$ cat src/rtl/csa_stream_accumulator_if.sv
// csa_stream_accumulator_if: operand stream in, carry-save result pair out (out_total with CSA_STREAM_ACCUMULATOR_FINAL_ADD_EN)
interface csa_stream_accumulator_if #(
   parameter int WIDTH     = 16,
   parameter int ACC_WIDTH = 24,
   parameter int CNT_WIDTH = 8
);
   logic                 in_valid;
   logic                 in_ready;
   logic [WIDTH-1:0]     in_data;
   logic                 in_last;
   logic                 out_valid;
   logic                 out_ready;
   logic [ACC_WIDTH-1:0] out_sum;
   logic [ACC_WIDTH-1:0] out_carry;
   logic [CNT_WIDTH-1:0] out_count;
`ifdef CSA_STREAM_ACCUMULATOR_FINAL_ADD_EN
   logic [ACC_WIDTH-1:0] out_total;
   modport master (output in_valid, in_data, in_last, out_ready,
                   input in_ready, out_valid, out_sum, out_carry, out_count, out_total);
   modport slave  (input in_valid, in_data, in_last, out_ready,
                   output in_ready, out_valid, out_sum, out_carry, out_count, out_total);
`else
   modport master (output in_valid, in_data, in_last, out_ready,
                   input in_ready, out_valid, out_sum, out_carry, out_count);
   modport slave  (input in_valid, in_data, in_last, out_ready,
                   output in_ready, out_valid, out_sum, out_carry, out_count);
`endif
endinterface

$ cat src/rtl/csa_stream_accumulator.sv
// csa_stream_accumulator: carry-save multi-operand group accumulator; CSA_STREAM_ACCUMULATOR_FINAL_ADD_EN adds a registered final sum
`ifdef CSA_STREAM_ACCUMULATOR_FINAL_ADD_EN
module csa_stream_accumulator_cpa #(
   parameter int W = 24
) (
   input  logic [W-1:0] a,
   input  logic [W-1:0] b,
   output logic [W-1:0] s
);
   assign s = a + b;
endmodule
`endif

module csa_stream_accumulator #(
   parameter int WIDTH     = 16,
   parameter int ACC_WIDTH = 24,
   parameter int CNT_WIDTH = 8
) (
   input logic                    clk,
   input logic                    rst_n,
   csa_stream_accumulator_if.slave bus
);
`ifdef CSA_STREAM_ACCUMULATOR_FINAL_ADD_EN
   typedef enum logic [1:0] {ACCUM, FINAL, HOLD} state_t;
`else
   typedef enum logic {ACCUM, HOLD} state_t;
`endif
   state_t               state_q, state_d;
   logic [ACC_WIDTH-1:0] s_q, s_d, c_q, c_d, x;
   logic [CNT_WIDTH-1:0] cnt_q, cnt_d;
   logic                 live_q, live_d, accept;
   assign x             = ACC_WIDTH'(bus.in_data);
   assign bus.in_ready  = live_q && state_q == ACCUM;
   assign accept        = bus.in_valid && bus.in_ready;
   assign bus.out_valid = state_q == HOLD;
   assign bus.out_sum   = s_q;
   assign bus.out_carry = c_q;
   assign bus.out_count = cnt_q;
`ifdef CSA_STREAM_ACCUMULATOR_FINAL_ADD_EN
   logic [ACC_WIDTH-1:0] tot_q, tot_d, sum_w;
   csa_stream_accumulator_cpa #(.W(ACC_WIDTH)) u_cpa (.a(s_q), .b(c_q), .s(sum_w));
   assign bus.out_total = tot_q;
`endif
   // next state: one 3:2 compressor row per accepted beat, cleared on result handshake
   always_comb begin
      state_d = state_q;
      s_d     = s_q;
      c_d     = c_q;
      cnt_d   = cnt_q;
      live_d  = 1'b1;
`ifdef CSA_STREAM_ACCUMULATOR_FINAL_ADD_EN
      tot_d   = tot_q;
`endif
      case (state_q)
         ACCUM: if (accept) begin
            s_d   = s_q ^ c_q ^ x;
            c_d   = ((s_q & c_q) | (s_q & x) | (c_q & x)) << 1;
            cnt_d = &cnt_q ? cnt_q : cnt_q + 1'b1;
`ifdef CSA_STREAM_ACCUMULATOR_FINAL_ADD_EN
            state_d = bus.in_last ? FINAL : ACCUM;
`else
            state_d = bus.in_last ? HOLD : ACCUM;
`endif
         end
`ifdef CSA_STREAM_ACCUMULATOR_FINAL_ADD_EN
         FINAL: begin
            tot_d   = sum_w;
            state_d = HOLD;
         end
`endif
         HOLD: if (bus.out_ready) begin
            s_d     = '0;
            c_d     = '0;
            cnt_d   = '0;
            state_d = ACCUM;
         end
         default: state_d = ACCUM;
      endcase
   end
   // state registers; live_q holds in_ready low until the first edge after reset
   always_ff @(posedge clk or negedge rst_n) begin
      if (!rst_n) begin
         state_q <= ACCUM;
         s_q     <= '0;
         c_q     <= '0;
         cnt_q   <= '0;
         live_q  <= 1'b0;
`ifdef CSA_STREAM_ACCUMULATOR_FINAL_ADD_EN
         tot_q   <= '0;
`endif
      end else begin
         state_q <= state_d;
         s_q     <= s_d;
         c_q     <= c_d;
         cnt_q   <= cnt_d;
         live_q  <= live_d;
`ifdef CSA_STREAM_ACCUMULATOR_FINAL_ADD_EN
         tot_q   <= tot_d;
`endif
      end
   end
endmodule

$ cat src/flat_wrapper.sv
// flat-port wrapper written by rule: the top's interface ports become plain ports
module csa_stream_accumulator_flat 
#(
   parameter int WIDTH     = 16,
   parameter int ACC_WIDTH = 24,
   parameter int CNT_WIDTH = 8
)
  (clk, rst_n, bus_in_valid, bus_in_data, bus_in_last, bus_out_ready, bus_in_ready, bus_out_valid, bus_out_sum, bus_out_carry, bus_out_count);
  csa_stream_accumulator_if #(.WIDTH(WIDTH), .ACC_WIDTH(ACC_WIDTH), .CNT_WIDTH(CNT_WIDTH)) bus_i ();
  input logic clk;
  input logic rst_n;
  input wire logic [$bits(bus_i.in_valid)-1:0] bus_in_valid;
  input wire logic [$bits(bus_i.in_data)-1:0] bus_in_data;
  input wire logic [$bits(bus_i.in_last)-1:0] bus_in_last;
  input wire logic [$bits(bus_i.out_ready)-1:0] bus_out_ready;
  output wire logic [$bits(bus_i.in_ready)-1:0] bus_in_ready;
  output wire logic [$bits(bus_i.out_valid)-1:0] bus_out_valid;
  output wire logic [$bits(bus_i.out_sum)-1:0] bus_out_sum;
  output wire logic [$bits(bus_i.out_carry)-1:0] bus_out_carry;
  output wire logic [$bits(bus_i.out_count)-1:0] bus_out_count;
  assign bus_i.in_valid = bus_in_valid;
  assign bus_i.in_data = bus_in_data;
  assign bus_i.in_last = bus_in_last;
  assign bus_i.out_ready = bus_out_ready;
  assign bus_in_ready = bus_i.in_ready;
  assign bus_out_valid = bus_i.out_valid;
  assign bus_out_sum = bus_i.out_sum;
  assign bus_out_carry = bus_i.out_carry;
  assign bus_out_count = bus_i.out_count;
  csa_stream_accumulator #(.WIDTH(WIDTH), .ACC_WIDTH(ACC_WIDTH), .CNT_WIDTH(CNT_WIDTH)) u_core (.clk(clk), .rst_n(rst_n), .bus(bus_i));
endmodule
$ cat config.mk
export PLATFORM = asap7
export DESIGN_NAME = csa_stream_accumulator_flat
export DESIGN_NICKNAME = d
export VERILOG_FILES = /design/src/rtl/csa_stream_accumulator_if.sv /design/src/rtl/csa_stream_accumulator.sv /design/src/flat_wrapper.sv
export SDC_FILE = /design/constraint.sdc
export NUM_CORES = 1
export LEC_CHECK = 0
export ABC_AREA = 1
export CORE_UTILIZATION = 63
export CORNER = WC
export CTS_CLUSTER_DIAMETER = 30
export CTS_CLUSTER_SIZE = 24
export DETAILED_ROUTE_END_ITERATION = 8
export DONT_BUFFER_PORTS = 1
export GPL_TIMING_DRIVEN = 0
export PLACE_DENSITY = 0.78
export SLEW_MARGIN = 20
export SYNTH_ARGS = -nofsm -noshare
export SYNTH_HDL_FRONTEND = slang
export SYNTH_HIERARCHICAL = 1
export SYNTH_MINIMUM_KEEP_SIZE = 0
export SYNTH_SLANG_ARGS = --single-unit
$ cat constraint.sdc
# times in ps, capacitances in fF
create_clock -name clk -period 410 [get_ports clk]
set_input_delay 41 -clock clk [delete_from_list [all_inputs] [get_ports clk]]
set_output_delay 41 -clock clk [all_outputs]
set_load 1 [all_outputs]
==> flow_metrics.env, run 1 <==
export IMPL_status="finished, final reports clean"
export IMPL_cts_buffers=9
export IMPL_post_route_min_period_ps=402
export IMPL_multi_input_area_um2=25.7
export IMPL_die_area_um2=124
export IMPL_setup_worst_path_end="u_core/bus.out_count[0]"
export IMPL_crit_family="buffers and inverters"
export IMPL_syn_to_final_growth_pct=17.3
export IMPL_cp_slowest_cell="DFFASRHQNx1"
export IMPL_clock_latency_ps=95
export IMPL_clock_skew_ps=10.7
export IMPL_synth_seq_cells=57
export IMPL_slew_headroom=0.606
export IMPL_powerDensity_nw_per_um2=9710
export IMPL_max_freq_mhz=2490
export IMPL_track_usage=0.0993
export IMPL_wl_m2_um=357
export IMPL_r2r_setup_slack_ps=8
export IMPL_leakage_uw=0.601
export IMPL_io_buffer_count=0
export IMPL_drive_gt1_frac=0.262
export IMPL_syn_avg_cell_area_um2=0.135
export IMPL_post_route_period_util=0.981
export IMPL_std_cell_rows=33
export IMPL_drcViolationCount=0
export IMPL_cts_sinks=57
export IMPL_root_buffer="BUFx2"
export IMPL_place_congestion=0.541
export IMPL_netlist_area_um2=52.7
export IMPL_grt_pass1_wl_um=1550
export IMPL_die_w_um=11.1
export IMPL_antennaDiodeCount=0
export IMPL_m3_length_um=472
export IMPL_synth_seq_area_share=0.410
export IMPL_grt_busiest_layer="M2"
export IMPL_path_buf_inv=4
export IMPL_ios=79
export IMPL_cts_tree="built"
export IMPL_holdWs_ps=4.13
export IMPL_grt_use_m4=0.0441
export IMPL_dp_cells=512
export IMPL_worstPathMaxFanout=10
export IMPL_core_area_um2=80.8
export IMPL_crit_arrival_ps=463
export IMPL_crit_start="u_core/bus.out_valid"
export IMPL_drt_iter0_drc=53
export IMPL_grt_remaining_overflow=0
export IMPL_end_kind="flop"
export IMPL_drv_slew=0
export IMPL_reg2reg_depth=8
export IMPL_start_kind="flop"
export IMPL_critPathRequiredTime_ps=470
export IMPL_synth_cell_types=25
export IMPL_h_tree_depth=3
export IMPL_grt_pass1_vias=3338
export IMPL_die_y_um=11.1
export IMPL_yosysWarningCount=33
export IMPL_cts_buffer_depth=2
export IMPL_cap_violations=0
export IMPL_layout_common_cells="INVx1, TIEHIx1, DFFASRHQNx1"
export IMPL_drtPass1Iterations=2
export IMPL_hp_class="primary input to async pin"
export IMPL_cpMostUsedCell="BUFx6f"
export IMPL_netlist_instances=389
export IMPL_wire_per_inst_um=1.76
export IMPL_seqCellArea_um2=21.6
export IMPL_initial_core_util=0.652
export IMPL_peakVddDrop_v=0.00260
export IMPL_worstMarginPinSlew_ps=126
export IMPL_vias_per_cell=6.49
export IMPL_crit_chain="BUFx6f -> INVx4 -> NOR2x2 -> AOI21x1 -> BUFx6f -> BUFx6f -> OAI21x1 -> OAI21x1"
export IMPL_ant_nets=0
export IMPL_r2r_end="u_core/bus.out_count[0]"
export IMPL_num_fill_cells=438
export IMPL_cpPeakStageDelay_ps=103
export IMPL_dr_wl_m4_um=114
export IMPL_num_vias=3649
export IMPL_grt_max_degree=58
export IMPL_layout_nets=512
export IMPL_critPathKind="flop to flop"
export IMPL_finalSetupViolations=0
export IMPL_grt_use_m2=0.218
export IMPL_final_common_cell="INVx1"
export IMPL_finalHoldViolCount=0
export IMPL_final_cells=562
export IMPL_groute_layer_m3_usage=0.196
export IMPL_dp_final_hpwl_um=689
export IMPL_path_clk_slew_ps=55
export IMPL_path_depth=8
export IMPL_routed_wl_um=989
export IMPL_rr_startpoint="u_core/bus.out_valid"
[area by class of cell]
type / count / share of cell area
Clock inverter: 3 / 0.00378
Tap cell: 66 / 0.0311
Multi-Input combinational cell: 234 / 0.416
Buffer: 16 / 0.0311
Sequential cell: 57 / 0.350
Clock buffer: 13 / 0.0229
Timing Repair Buffer: 36 / 0.0462
Inverter: 78 / 0.0569
Tie cell: 59 / 0.0418
[state kept, by name (all words and copies together) (netlist names)]
signal,count
u_core/bus.out_valid,1
u_core/bus.out_carry,23
u_core/bus.out_sum,24
u_core/bus.out_count,8
u_core/live_q,1
[report_power, final]
part	switching (uW)	total, uW	internal, uW
Sequential	55.0	222	167
Combinational	131	280	149
Clock	49.7	98.3	48.5
[worst min path at each step]
stage               slack (ps)  depth (start not counted)           from                       end
finish                       4                          3          rst_n  u_core/bus.out_carry[21]
detailed placement          14                          0          rst_n     u_core/bus.out_sum[5]
floorplan                   13                          0          rst_n  u_core/bus.out_carry[10]
global placement            14                          0          rst_n     u_core/bus.out_sum[5]
CTS                        0.8                          3    bus_in_last      u_core/bus.out_valid
global route                 3                          5  bus_out_ready   u_core/bus.out_count[7]
[kinds of logic (layout without fill, tap and decap cells)]
family / after synthesis / in the layout / share of synthesized area
AOI/OAI and AO/OA: 97 / 97 / 0.198
and+or+nand+nor: 97 / 97 / 0.168
buffers and inverters: 96 / 146 / 0.101
DFF: 57 / 57 / 0.410
xor gates and xnor gates: 40 / 40 / 0.122
other: 2 / 59 / 0.00166
[Yosys cell counts]
library cell | n | area [um2]
OR3x1 | 32 | 2.80
BUFx3 | 3 | 0.262
AO32x1 | 1 | 0.117
OAI21x1 | 54 | 6.30
AO21x1 | 23 | 2.01
TIELOx1 | 1 | 0.0437
BUFx6f | 6 | 0.875
NOR2x2 | 1 | 0.146
NAND2x1 | 44 | 3.85
TIEHIx1 | 1 | 0.0437
BUFx2 | 8 | 0.583
NOR3x1 | 2 | 0.321
INVx4 | 1 | 0.0875
AND2x2 | 1 | 0.0875
INVx1 | 75 | 3.28
AOI21x1 | 4 | 0.467
OA21x2 | 15 | 1.53
DFFASRHQNx1 | 57 | 21.6
AND3x1 | 2 | 0.175
INVx2 | 2 | 0.117
NAND3x1 | 2 | 0.321
XOR2x2 | 32 | 5.13
BUFx4f | 1 | 0.117
XNOR2x2 | 8 | 1.28
NOR2x1 | 13 | 1.14
[what timing repair did]
| action | in CTS | in global routing |
|---|---|---|
| setup buffers | 1 | 9 |
| cloned | 0 | 1 |
| pin swaps | 1 | 2 |
| endpoints found under the hold margin | 76 | 2 |
| hold buffers | 23 | 2 |
| setup endpoints to repair | 15 | 38 |
[worst register-to-register path, stage delays in order, from the launching register on]
cell and delay [ps]:
DFFASRHQNx1 103, BUFx6f 38, INVx4 21, NOR2x2 23
AOI21x1 57, BUFx6f 53, BUFx6f 37, OAI21x1 21
OAI21x1 16
[through the flow]
stage	worst slack, ps	setup TNS [ps]	utilization	instance area [um2]	total power (uW)
3_3_place_gp	3.11	0	0.707	57.1	489
2_1_floorplan	32.2	0	-	55.2	468
5_1_grt	-0.913	-0.913	0.764	61.8	623
6_report	7.67	0	0.764	61.8	600
4_1_cts	1.84	0	0.751	60.7	596
3_5_place_dp	-1.56	-3.58	0.707	57.1	495
[routing by layer]
metal | vias to the layer above | part of all wire
M1 | 1354 | -
M6 | 0 | 0
M4 | 49 | 0.12
M3 | 233 | 0.48
M5 | 0 | 0.046
M7 | - | 0
M2 | 2013 | 0.36
(Power assumes the default switching activity.)
==> run 2, diff against run 1 <==
Settings changed: PLACE_DENSITY 0.78 to 0.81.
==> run 2 against run 1 <==
Clock skew down 2.2 ps; combinational power about the same; core utilization down 0.72 points; routed wire length up 1.3%; clock power about the same; cell count down 0.71%; worst setup slack better by 7.8 ps; register-to-register slack better by 8 ps; first-iteration DRC count up 38%; non-clock buffer count down 4; hold slack better by 7.7 ps; critical endpoint is now u_core/bus.out_count[3]; largest power group unchanged.
==> flow_metrics.env, run 2 (same netlist as run 1, synthesis figures left out) <==
export IMPL_initial_core_util=0.652
export IMPL_io_buffer_count=0
export IMPL_wire_per_inst_um=1.80
export IMPL_die_y_um=11.1
export IMPL_drv_slew=0
export IMPL_core_area_um2=80.8
export IMPL_grt_max_degree=58
export IMPL_status="finished, final reports clean"
export IMPL_p_switching_uw=237
export IMPL_finalSetupTns_ps=0
export IMPL_post_route_period_util=0.962
export IMPL_groute_layer_m3_usage=0.212
export IMPL_largest_register_ff_count=24
export IMPL_clock_latency_ps=94
export IMPL_worst_slack_ps=15.5
export IMPL_std_cell_rows=33
export IMPL_die_area_um2=124
export IMPL_h_tree_depth=3
export IMPL_syn_to_final_growth_pct=16.2
export IMPL_place_congestion=0.532
export IMPL_rsz0062_at_grt="no"
export IMPL_max_freq_mhz=2530
export IMPL_root_buffer="BUFx2"
export IMPL_hp_class="primary input to flop"
export IMPL_num_vias=3610
export IMPL_critPathRequiredTime_ps=473
export IMPL_ios=79
export IMPL_vias_per_cell=6.47
export IMPL_pwr_share_seq=0.372
export IMPL_drcViolationCount=0
export IMPL_drtPass1Iterations=3
export IMPL_ant_nets=0
export IMPL_grt_use_m2=0.226
export IMPL_path_clk_slew_ps=51
export IMPL_p_sw_frac=0.395
export IMPL_post_route_min_period_ps=395
export IMPL_worstMarginPinSlew_ps=139
export IMPL_final_common_cell="INVx1"
export IMPL_drt_iter0_drc=73
export IMPL_grt_pass1_vias=3478
export IMPL_comb_power_share=0.464
export IMPL_powerDensity_nw_per_um2=9790
export IMPL_cts_buffer_depth=2
export IMPL_track_usage=0.104
export IMPL_intPower_uw=362
export IMPL_slew_headroom=0.567
export IMPL_routed_wl_um=1000
export IMPL_cap_violations=0
export IMPL_antennaDiodeCount=0
export IMPL_grt_pass1_wl_um=1640
export IMPL_dp_slack_ps=2.12
export IMPL_dp_final_hpwl_um=714
export IMPL_cts_buffers=9
export IMPL_finalHoldViolCount=0
export IMPL_finalSetupViolations=0
export IMPL_layout_nets=508
export IMPL_worstPathMaxFanout=5
export IMPL_cts_tree="built"
export IMPL_peakVddDrop_v=0.00246
export IMPL_critPathKind="flop to flop"
export IMPL_die_w_um=11.1
export IMPL_clkPwrFrac=0.164
export IMPL_start_kind="flop"
export IMPL_layout_common_cells="INVx1, TIEHIx1, DFFASRHQNx1"
export IMPL_leakage_uw=0.589
export IMPL_drive_gt1_frac=0.254
export IMPL_clock_skew_ps=8.53
export IMPL_cts_sinks=57
export IMPL_grt_remaining_overflow=0
export IMPL_crit_arrival_ps=458
export IMPL_grt_busiest_layer="M2"
export IMPL_grt_use_m4=0.0411
export IMPL_end_kind="flop"
==> run 2: power by group through the flow <==
stage	Sequential, uW	Combinational [uW]	Clock (uW)
floorplan	218	250	0
global placement	224	266	0
detailed placement	225	270	0
CTS	222	278	98.0
global route	227	293	103
finish	223	278	98.6
==> run 2: final timing paths <==
check                                              from                 endpoint  slack, ps  depth (start not counted)
worst max-delay path            u_core/bus.out_count[0]  u_core/bus.out_count[3]         15                          6
worst min-delay path                    bus_in_data[13]   u_core/bus.out_sum[13]         12                          4
worst max register to register  u_core/bus.out_count[0]  u_core/bus.out_count[3]         15                          6
worst min register to register  u_core/bus.out_count[7]  u_core/bus.out_count[7]         84                          1
max in group asynchronous                         rst_n  u_core/bus.out_carry[9]        324                          4
min in group asynchronous                         rst_n    u_core/bus.out_sum[2]         21                          4
==> run 2: cell type report <==
type	instances	area (um2)
Inverter	78	3.51
Tie cell	59	2.58
Sequential cell	57	21.6
Clock buffer	13	1.41
Fill cell	424	19.6
Buffer	18	1.87
Tap cell	66	1.92
Timing Repair Buffer	30	2.39
Multi-Input combinational cell	234	25.7
Clock inverter	3	0.233
==> run 2: timing repair <==
| item | CTS | global route |
|---|---|---|
| hold endpoints to repair | 76 | 13 |
| setup buffers | 2 | 2 |
| setup endpoints to repair | 5 | 27 |
| pin swaps | 1 | 1 |
| hold buffers | 23 | 4 |
==> run 2: layer usage <==
metal / share of wire / routed length, um
M2: 0.34 / 340
M3: 0.50 / 506
M4: 0.11 / 111
M5: 0.044 / 44
M6: 0 / 0
M7: 0 / 0
==> run 2: per-stage QoR <==
| stage | power, uW | hold WS, ps | cells | instance area (um2) | utilization |
|---|---|---|---|---|---|
| after CTS | 598 | 0.475 | 553 | 60.8 | 0.752 |
| after global placement | 489 | 14.2 | 512 | 57.1 | 0.707 |
| after global routing | 623 | 3.60 | 558 | 61.2 | 0.757 |
| after floorplan | 468 | 12.8 | 446 | 55.2 | - |
| after detailed placement | 496 | 13.9 | 512 | 57.1 | 0.707 |
| final | 599 | 11.9 | 558 | 61.2 | 0.757 |
==> run 2: worst max-delay path, cell delays in order, from the launching register on <==
cell and delay [ps]:
DFFASRHQNx1 117, NOR2x1 49, NAND2x1 49, NOR2x1 44, AOI21x1 41, INVx2 38, OAI21x1 26
==> run 3, diff against run 2 <==
Settings changed: SYNTH_HIERARCHICAL 1 to unset, SYNTH_MINIMUM_KEEP_SIZE 0 to unset.
==> run 3 against run 2 <==
Fmax is 1.4% lower; clock skew grew 1.9 ps; synthesized cell count fell by 8.7%; critical path depth up 2; critical path type unchanged.
==> flow_metrics.env, run 3 <==
export IMPL_status="finished, final reports clean"
export IMPL_syn_avg_cell_area_um2=0.140
export IMPL_wire_per_inst_um=1.85
export IMPL_synth_cell_types=29
export IMPL_synth_top_area_frac=0.434
export IMPL_initial_core_util=0.650
export IMPL_post_route_period_util=0.976
export IMPL_yosys_area_top_type="DFFASRHQNx1"
export IMPL_grt_remaining_overflow=0
export IMPL_die_y_um=10.9
export IMPL_critPathKind="flop to flop"
export IMPL_ys_top_cells_by_count="INVx1, DFFASRHQNx1, AO21x1"
export IMPL_cts_setup_buffers=0
export IMPL_powerDensity_nw_per_um2=9930
export IMPL_pwr_share_seq=0.367
export IMPL_p_sw_frac=0.364
export IMPL_post_route_min_period_ps=400
export IMPL_drv_slew=0
export IMPL_cts_sinks=57
export IMPL_max_freq_mhz=2500
export IMPL_finalHoldViolCount=0
export IMPL_comb_power_share=0.472
export IMPL_drcViolationCount=0
export IMPL_num_vias=3394
export IMPL_antennaDiodeCount=0
export IMPL_clock_skew_ps=10.4
export IMPL_finalSetupTns_ps=0
export IMPL_drtPass1Iterations=4
export IMPL_vias_per_cell=6.54
export IMPL_finalSetupViolations=0
export IMPL_end_kind="flop"
export IMPL_die_area_um2=118
export IMPL_worstMarginPinSlew_ps=125
export IMPL_io_buffer_count=0
export IMPL_track_usage=0.0996
export IMPL_synth_area_leaders="DFFASRHQNx1, XOR2x2, AO21x1"
export IMPL_dominantRegCellSynth="DFFASRHQNx1"
export IMPL_ant_nets=0
export IMPL_netlist_area_um2=49.7
export IMPL_peakVddDrop_v=0.00295
export IMPL_r2r_setup_slack_ps=10
export IMPL_path_clk_slew_ps=48
export IMPL_ios=79
export IMPL_clock_latency_ps=93
export IMPL_synth_seq_cells=57
export IMPL_async_flop_share=1.00
export IMPL_layout_common_cells="INVx1, TIEHIx1, DFFASRHQNx1"
export IMPL_largest_register_ff_count=24
export IMPL_power_uw=575
export IMPL_die_w_um=10.9
export IMPL_routed_wl_um=961
export IMPL_hp_class="primary input to flop"
export IMPL_cts_tree="built"
export IMPL_drt_iter0_drc=82
export IMPL_rsz0062_at_grt="no"
export IMPL_worstPathMaxFanout=10
export IMPL_slew_headroom=0.609
export IMPL_core_area_um2=76.5
export IMPL_clkPwrFrac=0.162
export IMPL_cts_buffers=9
export IMPL_grt_pass1_vias=3125
export IMPL_cts_buffer_depth=2
export IMPL_h_tree_depth=3
export IMPL_layout_nets=472
export IMPL_dp_final_hpwl_um=685
export IMPL_synth_most_common_cell="INVx1"
export IMPL_syn_to_final_growth_pct=16.4
export IMPL_place_congestion=0.539
export IMPL_yosysWarningCount=1
export IMPL_root_buffer="BUFx2"
export IMPL_synth_seq_area_share=0.434
export IMPL_netlist_instances=355
export IMPL_grt_max_degree=58
export IMPL_std_cell_rows=32
export IMPL_crit_arrival_ps=459
export IMPL_grt_pass1_wl_um=1520
export IMPL_leakage_uw=0.544
export IMPL_p_switching_uw=210
export IMPL_drive_gt1_frac=0.303
export IMPL_final_common_cell="INVx1"
export IMPL_intPower_uw=365
export IMPL_cap_violations=0
export IMPL_critPathRequiredTime_ps=469
export IMPL_start_kind="flop"
run 3: cell count changes after synthesis, moves of 14 or more:
cell     previous run  this run
AO21x1             23        37
INVx1              75        60
AO22x2              0        15
OR3x1              32         9
OAI21x1            54        20
NAND2x1            44        28
AND3x1              2        17
AND2x2              1        18
run 3: power groups by stage:
stage	Sequential, uW	Combinational (uW)	Clock, uW
detailed placement	214	262	0
floorplan	209	241	0
global route	215	284	97.9
finish	211	271	92.9
global placement	212	258	0
CTS	211	271	93.4
run 3: final timing paths:
path | to | cells past startpoint | startpoint
min in group asynchronous | u_core.bus.out_sum[12] | 3 | rst_n
hold reg to reg | u_core.bus.out_count[7] | 1 | u_core.bus.out_count[7]
max in group asynchronous | u_core.bus.out_carry[6] | 3 | rst_n
setup / recovery | u_core.bus.out_count[0] | 8 | u_core.bus.out_valid
hold / removal | u_core.bus.out_carry[1] | 3 | bus_in_data[0]
setup reg to reg | u_core.bus.out_count[0] | 8 | u_core.bus.out_valid
run 3: area by class of cell:
cell class / instances / area, um2
sequential: 57 / 21.6
tap: 64 / 1.87
buffer: 15 / 1.39
inverter: 64 / 2.90
fill: 404 / 18.6
timing repair buffer: 28 / 2.25
clock inverter: 1 / 0.0729
tie: 59 / 2.58
clock buffer: 14 / 1.49
multi-input combinational: 217 / 23.8
run 3: per-layer routing:
layer,routed length [um],up-vias,global-route usage,share of wire
M7,0,-,0,0
M6,0,0,0,0
M5,49,0,0.0378,0.051
M4,114,58,0.0364,0.12
M3,480,253,0.204,0.50
M2,317,1826,0.209,0.33
M1,-,1257,-,-
run 3: logic make-up (layout without fill, tap and decap cells):
logic type / after synthesis / in the layout / synth area share
AO/OA/AOI/OAI: 87 / 87 / 0.191
XOR/XNOR: 35 / 35 / 0.113
buffers and inverters: 79 / 122 / 0.0859
flip-flops: 57 / 57 / 0.434
other: 2 / 59 / 0.00176
AND/OR/NAND/NOR: 95 / 95 / 0.174
run 3: worst max-delay path, stage by stage (launching register included):
cell         delay [ps]
DFFASRHQNx1         100
BUFx6f               41
INVx4                20
NOR2x2               25
AOI21x1              40
BUFx6f               44
BUFx3                52
OAI21x1              26
OAI21x1              16
run 3: what timing repair did:
| item | 4_1_cts | 5_1_grt |
|---|---|---|
| endpoints found under the setup margin | 0 | 10 |
| hold buffers | 25 | 3 |
| endpoints found under the hold margin | 90 | 3 |
run 3: through the flow:
stage	utilization	hold WS [ps]	cells	worst slack [ps]	instance area, um2
after floorplan	-	12.8	412	50.2	52.2
after global placement	0.707	14.2	476	17.7	54.1
after detailed placement	0.707	14.3	476	17.4	54.1
after CTS	0.754	3.93	516	7.15	57.7
after global routing	0.757	1.17	519	0.115	57.9
final	0.757	6.67	519	10.0	57.9
